`src/rtl/eth_reset_sequencer.sv`:
```
`default_nettype none
// ============================================================================
// Module   : eth_reset_sequencer
// Purpose  : Releases channels_p reset domains in ascending order, waiting on
//            each domain's synchronised ready, with per-channel timeouts and
//            software restart. Optional build macro ETH_RST_SEQ_READY_MON_EN
//            enables ready-loss monitoring in DONE.
// Revision : 1.0 - initial release
// ============================================================================
module eth_reset_sequencer #(
   parameter int channels_p       = 4,
   parameter int sync_depth_p     = 4,
   parameter int stretch_cycles_p = 16,
   parameter int gap_cycles_p     = 8,
   parameter int timeout_cycles_p = 1024
) (
   input  logic                  clk_i,
   input  logic                  reset_n_i,
   input  logic                  sw_reset_i,
   input  logic [channels_p-1:0] ready_i,
   output logic [channels_p-1:0] reset_o,
   output logic                  done_o,
   output logic [channels_p-1:0] timeout_o,
   output logic                  busy_o
);

   localparam int c_max_sg  = (stretch_cycles_p > gap_cycles_p) ? stretch_cycles_p : gap_cycles_p;
   localparam int c_cnt_max = (c_max_sg > timeout_cycles_p) ? c_max_sg : timeout_cycles_p;
   localparam int c_cnt_w   = $clog2(c_cnt_max + 1);
   localparam int c_idx_w   = (channels_p > 1) ? $clog2(channels_p) : 1;

   localparam logic [c_cnt_w-1:0] c_stretch_last = c_cnt_w'(stretch_cycles_p - 1);
   localparam logic [c_cnt_w-1:0] c_gap_last     = c_cnt_w'(gap_cycles_p - 1);
   localparam logic [c_cnt_w-1:0] c_timeout_last = c_cnt_w'(timeout_cycles_p - 1);
   localparam logic [c_idx_w-1:0] c_last_idx     = c_idx_w'(channels_p - 1);

   typedef enum logic [1:0] {
      ST_ASSERT = 2'd0,
      ST_WAIT   = 2'd1,
      ST_GAP    = 2'd2,
      ST_DONE   = 2'd3
   } state_t;

   state_t                                   r_state;
   state_t                                   w_state_nx;
   logic [c_cnt_w-1:0]                       r_cnt;
   logic [c_cnt_w-1:0]                       w_cnt_nx;
   logic [c_idx_w-1:0]                       r_idx;
   logic [c_idx_w-1:0]                       w_idx_nx;
   logic [sync_depth_p-1:0][channels_p-1:0]  r_sync;
   logic [channels_p-1:0]                    w_rdy_s;
   logic                                     w_rdy_cur;
   logic [channels_p-1:0]                    r_reset;
   logic [channels_p-1:0]                    w_rst_nx;
   logic [channels_p-1:0]                    r_timeout;
   logic [channels_p-1:0]                    w_to_nx;
   logic                                     r_done;
   logic                                     r_busy;

   // Ready inputs are fully asynchronous; stage 0 takes ready_i directly.
   always_ff @(posedge clk_i or negedge reset_n_i) begin
      if (!reset_n_i) begin
         r_sync <= '0;
      end else begin
         r_sync <= {r_sync[sync_depth_p-2:0], ready_i};
      end
   end

   assign w_rdy_s   = r_sync[sync_depth_p-1];
   assign w_rdy_cur = w_rdy_s[r_idx];

   always_ff @(posedge clk_i or negedge reset_n_i) begin
      if (!reset_n_i) begin
         r_state   <= ST_ASSERT;
         r_cnt     <= '0;
         r_idx     <= '0;
         r_reset   <= '1;
         r_timeout <= '0;
         r_done    <= 1'b0;
         r_busy    <= 1'b1;
      end else begin
         r_state   <= w_state_nx;
         r_cnt     <= w_cnt_nx;
         r_idx     <= w_idx_nx;
         r_reset   <= w_rst_nx;
         r_timeout <= w_to_nx;
         r_done    <= (w_state_nx == ST_DONE);
         r_busy    <= (w_state_nx != ST_DONE);
      end
   end

   always_comb begin
      w_state_nx = r_state;
      w_cnt_nx   = r_cnt + c_cnt_w'(1);
      w_idx_nx   = r_idx;
      w_to_nx    = r_timeout;
      case (r_state)
         ST_ASSERT: begin
            if (r_cnt == c_stretch_last) begin
               w_state_nx = ST_WAIT;
               w_idx_nx   = '0;
               w_cnt_nx   = '0;
            end
         end
         ST_WAIT: begin
            // A timed-out channel exits exactly like a ready one; only the flag differs.
            if (w_rdy_cur || (r_cnt == c_timeout_last)) begin
               if (!w_rdy_cur) begin
                  w_to_nx[r_idx] = 1'b1;
               end
               w_cnt_nx   = '0;
               w_state_nx = (r_idx == c_last_idx) ? ST_DONE : ST_GAP;
            end
         end
         ST_GAP: begin
            if (r_cnt == c_gap_last) begin
               w_state_nx = ST_WAIT;
               w_idx_nx   = r_idx + c_idx_w'(1);
               w_cnt_nx   = '0;
            end
         end
         ST_DONE: begin
            w_cnt_nx = '0;
`ifdef ETH_RST_SEQ_READY_MON_EN
            // Channels that already timed out are not expected to hold ready.
            if (|(~w_rdy_s & ~r_timeout)) begin
               w_state_nx = ST_ASSERT;
               w_idx_nx   = '0;
            end
`else
            w_state_nx = ST_DONE;
`endif
         end
         default: begin
            w_state_nx = ST_ASSERT;
            w_cnt_nx   = '0;
            w_idx_nx   = '0;
         end
      endcase
      if (sw_reset_i) begin
         w_state_nx = ST_ASSERT;
         w_cnt_nx   = '0;
         w_idx_nx   = '0;
         w_to_nx    = '0;
      end
   end

   // Outputs are registered from the next state so they never glitch.
   always_comb begin
      w_rst_nx = '1;
      for (int c = 0; c < channels_p; c++) begin
         if (w_state_nx == ST_DONE) begin
            w_rst_nx[c] = 1'b0;
         end else if ((w_state_nx != ST_ASSERT) && (c_idx_w'(c) <= w_idx_nx)) begin
            w_rst_nx[c] = 1'b0;
         end
      end
   end

   assign reset_o   = r_reset;
   assign timeout_o = r_timeout;
   assign done_o    = r_done;
   assign busy_o    = r_busy;

endmodule
`default_nettype wire
```
`config.mk`:
```
export PLATFORM = ihp-sg13g2
export DESIGN_NAME = eth_reset_sequencer
export DESIGN_NICKNAME = d
export VERILOG_FILES = /design/src/rtl/eth_reset_sequencer.sv
export SDC_FILE = /design/constraint.sdc
export NUM_CORES = 1
export LEC_CHECK = 0
export ABC_AREA = 1
export BUFFER_PORTS_ARGS = -buffer_cell sg13g2_buf_2
export CAP_MARGIN = 20
export CORE_UTILIZATION = 56
export DETAILED_ROUTE_END_ITERATION = 12
export PLACE_DENSITY_LB_ADDON = 0.08
export SLEW_MARGIN = 10
export SYNTH_ARGS = -nofsm -noshare
export SYNTH_HDL_FRONTEND = slang
export SYNTH_SLANG_ARGS = --single-unit
```
`constraint.sdc`:
```
create_clock -name clk_i -period 1.75 [get_ports clk_i]
set_clock_uncertainty 0.2 [all_clocks]
set_input_delay 0.4375 -clock clk_i [delete_from_list [all_inputs] [get_ports clk_i]]
set_output_delay 0.4375 -clock clk_i [all_outputs]
set_load 0.01 [all_outputs]
```
==> out/qor.csv <==
stage;metric;value;unit
status;status;finished with violations;
status;violated checks;negative hold slack;
global_route;Tot GR Track Use;5.277;%
synth;cell types occupying the most area after synthesis;sg13g2_dfrbpq_1 (69%), sg13g2_nor2_1 (6.4%), sg13g2_inv_1 (5.4%);
drt;number of DRC markers in iteration 0;83;
synth;post-synth top area share;68.55;%
placement;number of buffers added on ports;16;
sta;final max-slew violation count;0;
synth;main flop type after synthesis;sg13g2_dfrbpq_1;
clocking;htree depth;3;
synth;number of synthesized register bits;41;
critical_path;maximum net fanout on the critical path;6;
critical_path;endpoint required time on the critical path;1.65;ns
drt;first-pass iteration count of the detailed router;4;
drt;number of routed nets with antenna violations;0;
synth;Syn Nets;164;
placement;Place WS;0.09026;ns
critical_path;CP endpoint;r_cnt[7]$_DFF_PN0_;
sta;Finish-stage setup viols;0;
drt;Metal4 routed WL;146;µm
critical_path;worst path arrival time;1.54;ns
drt;WL/cell;19.61;µm
finish;Util after Layout;69.89;%
die;num rows;18;
die;count of pins on the block boundary;17;
drt;Detail Route Metal3 WL;1680;µm
finish;non-filler instance count after layout;207;
job;max-cap check violation count;0;
clocking;insertion delay to the later sink of the worst-skew pair;0.22;ns
synth;Commonest cells post-synth;sg13g2_dfrbpq_1 (41), sg13g2_inv_1 (29), sg13g2_nor2_1 (26);
critical_path;setup slack, reg-to-reg;0.11;ns
clocking;clock buffer depth;2;
drt;Metal2 routed wirelength after detailed routing;2224;µm
power_and_ir_drop;total chip power;1.717;mW
critical_path;launching element of the worst setup path;r_cnt[0]$_DFF_PN0_;
critical_path;FF-to-FF Start;r_cnt[0]$_DFF_PN0_;
synth;part of the Yosys area used for sequential elements;68.55;%
die;die area;11520;µm²
die;area of the core;4899;µm²
placement;GP Congestion;0.4827;
power_and_ir_drop;PwrDens;501.4;nW/µm²
placement;detailed placement HPWL;2998;µm
clocking;clock root cell;sg13g2_buf_4;
synth;number of instances in the synthesized netlist;157;
critical_path;depth of the worst register-to-register path;11;
synth;library cell with the largest summed area after synthesis;sg13g2_dfrbpq_1;
synth;cell area after technology mapping;2930;µm²
clocking;number of clock sinks;41;
global_route;number of global-route vias before repair;1104;
synth;proportion of synthesized area in mux cells;0;%
sta;Hold Fails Final Rpt;3;
sta;max-fanout violation count;0;
die;Die Y;107.3;µm
critical_path;sort of element at the end of the critical path;flip-flop;
hold_path;beginning of the worst hold path;r_sync[8]$_DFF_PN0_;
sta;tightest slew margin relative to the limit;90.88;%
sta;Min Clock Period, post-route;1.640;ns
placement;area after detailed placement;3146;µm²
global_route;maximum number of pins on one net before global-route repair;9;
global_route;initial antenna violation count;0;
die;Well-Tap Cells;0;
sta;post-route fraction of the period consumed by the critical path;93.73;%
clocking;clock tree from TritonCTS;done;
finish;final-layout fill cell count;226;
critical_path;category of the worst setup path launch point;flip-flop;
hold_path;class of the worst hold path;flip-flop to flip-flop;
synth;synthesis warning total;1;
finish;area delta synth->final;16.84;%
finish;share of layout cells above drive strength 1;18.36;%
sta;worst hold margin;-0.0007547;ns
drt;number of vias per cell;5.541;
die;Starting Density;59.81;%
drt;total number of vias;1147;
power_and_ir_drop;peak supply drop;4.223;mV
sta;slew at the pin with the worst max-slew slack;0.2287;ns
die;x dimension of the die;107.3;µm
clocking;clock transition at the registers of the reported paths;0.04;ns
synth;largest family of logic cells by synthesized area;simple AND/OR/NAND/NOR gates;
synth;compound-cell area share of the yosys netlist;5.014;%
drt;drc violations;0;
placement;cell count after placement;182;
sta;achievable frequency;0.6096;GHz
global_route;remaining global-route overflow;0;
synth;simple-gate share of the synthesized area;19.81;%
power_and_ir_drop;Leakage Power;111.0;nW
synth;XOR/XNOR share of the synthesized area;0.4954;%
global_route;first-pass GRT wire length;6364;µm
clocking;total CTS buffers;9;
finish;net count reported at finish;209;
finish;total inserted antenna cells;0;
drt;total length of routed wires;4060;µm
finish;post-route cell area;3424;µm²
synth;most frequently used cell type in the post-synthesis netlist;sg13g2_dfrbpq_1;
critical_path;start-to-end type of the worst setup path;flip-flop to flip-flop;
sta;slack of the critical path;0.1097;ns
synth;Synth cell types;21;
synth;mean post-synth cell area;18.66;µm²
critical_path;end of the worst register-to-register path;r_cnt[7]$_DFF_PN0_;
==> cells by family after synthesis <==
kind of cell	count (synthesis)
AOI/OAI and AO/OA	15
xor gates and xnor gates	1
buffers and inverters	32
DFF	41
and+or+nand+nor	68
==> where the power goes <==
| group | switching (mW) | internal, mW |
|---|---|---|
| combinational | 0.0224 | 0.0144 |
| sequential | 0.00486 | 1.28 |
| clock | 0.198 | 0.200 |
==> cells in the final DEF, fill, tap and decap left out, drive strengths merged, types with 3 or more instances in the layout <==
cell type | synthesis | final
dlygate4sd3 | 0 | 3
o21ai | 4 | 4
a21oi | 8 | 8
nand4 | 3 | 3
nand3 | 10 | 10
inv | 31 | 38
buf | 1 | 41
nor3 | 11 | 11
nand2 | 14 | 14
dfrbpq | 41 | 41
nor2 | 26 | 26
==> critical path, cell delays in order (launching register included) <==
cell	delay [ns]
sg13g2_dfrbpq_1	0.21
sg13g2_nand2_2	0.09
sg13g2_nor3_2	0.11
sg13g2_nand4_1	0.13
sg13g2_buf_2	0.12
sg13g2_nor3_2	0.10
sg13g2_nand3_1	0.15
sg13g2_nand3_1	0.09
sg13g2_a21oi_1	0.08
sg13g2_inv_2	0.07
sg13g2_buf_1	0.12
sg13g2_nor3_1	0.05
==> how the worst min path moves through the flow <==
| stage | end | slack [ns] | depth (start not counted) |
|---|---|---|---|
| 3_5_place_dp | w_rdy_s[1]$_DFF_PN0_ | -0.01 | 0 |
| 2_1_floorplan | r_sync[10]$_DFF_PN0_ | -0.02 | 0 |
| 5_1_grt | r_sync[10]$_DFF_PN0_ | 0.006 | 0 |
| 6_report | w_rdy_s[0]$_DFF_PN0_ | -0.0008 | 0 |
| 4_1_cts | r_sync[5]$_DFF_PN0_ | 0.0002 | 0 |
| 3_3_place_gp | w_rdy_s[3]$_DFF_PN0_ | -0.02 | 0 |
==> routing by layer <==
layer | part of all wire [%] | vias to the layer above | track usage (%)
Metal5 | 0.20 | - | 0
Metal4 | 3.6 | 2 | 0
Metal3 | 41 | 25 | 7.528
Metal2 | 55 | 489 | 14.44
Metal1 | - | 631 | -
==> per-stage QoR <==
step	TNS, ns	hold slack [ns]
floorplan	0	-0.01642
global placement	0	-0.01523
detailed placement	0	-0.01496
CTS	0	0.0002372
global route	-0.1738	0.005857
finish	0	-0.0007547
==> sequential cells by signal (all words and copies together) (netlist names) <==
name and count:
r_state 2, reset_o 4, r_idx 2, timeout_o 4, w_rdy_s 4, done_o 1
r_cnt 11, r_sync 12, busy_o 1
==> cell type report <==
class | instances | area (µm²) | area share (%)
Timing Repair Buffer | 35 | 317.5 | 9.274
Clock buffer | 9 | 130.6 | 3.816
Clock inverter | 7 | 38.10 | 1.113
Multi-Input combinational cell | 84 | 756.6 | 22.10
Sequential cell | 41 | 2009 | 58.66
Inverter | 31 | 172.4 | 5.034
==> what timing repair did <==
item / 4_1_cts / 5_1_grt
endpoints found under the setup margin: 0 / 11
hold buffers: 3 / 0
endpoints found under the hold margin: 3 / 0
resized for setup: 0 / 2
setup buffers: 0 / 6
(Power assumes the default switching activity.)
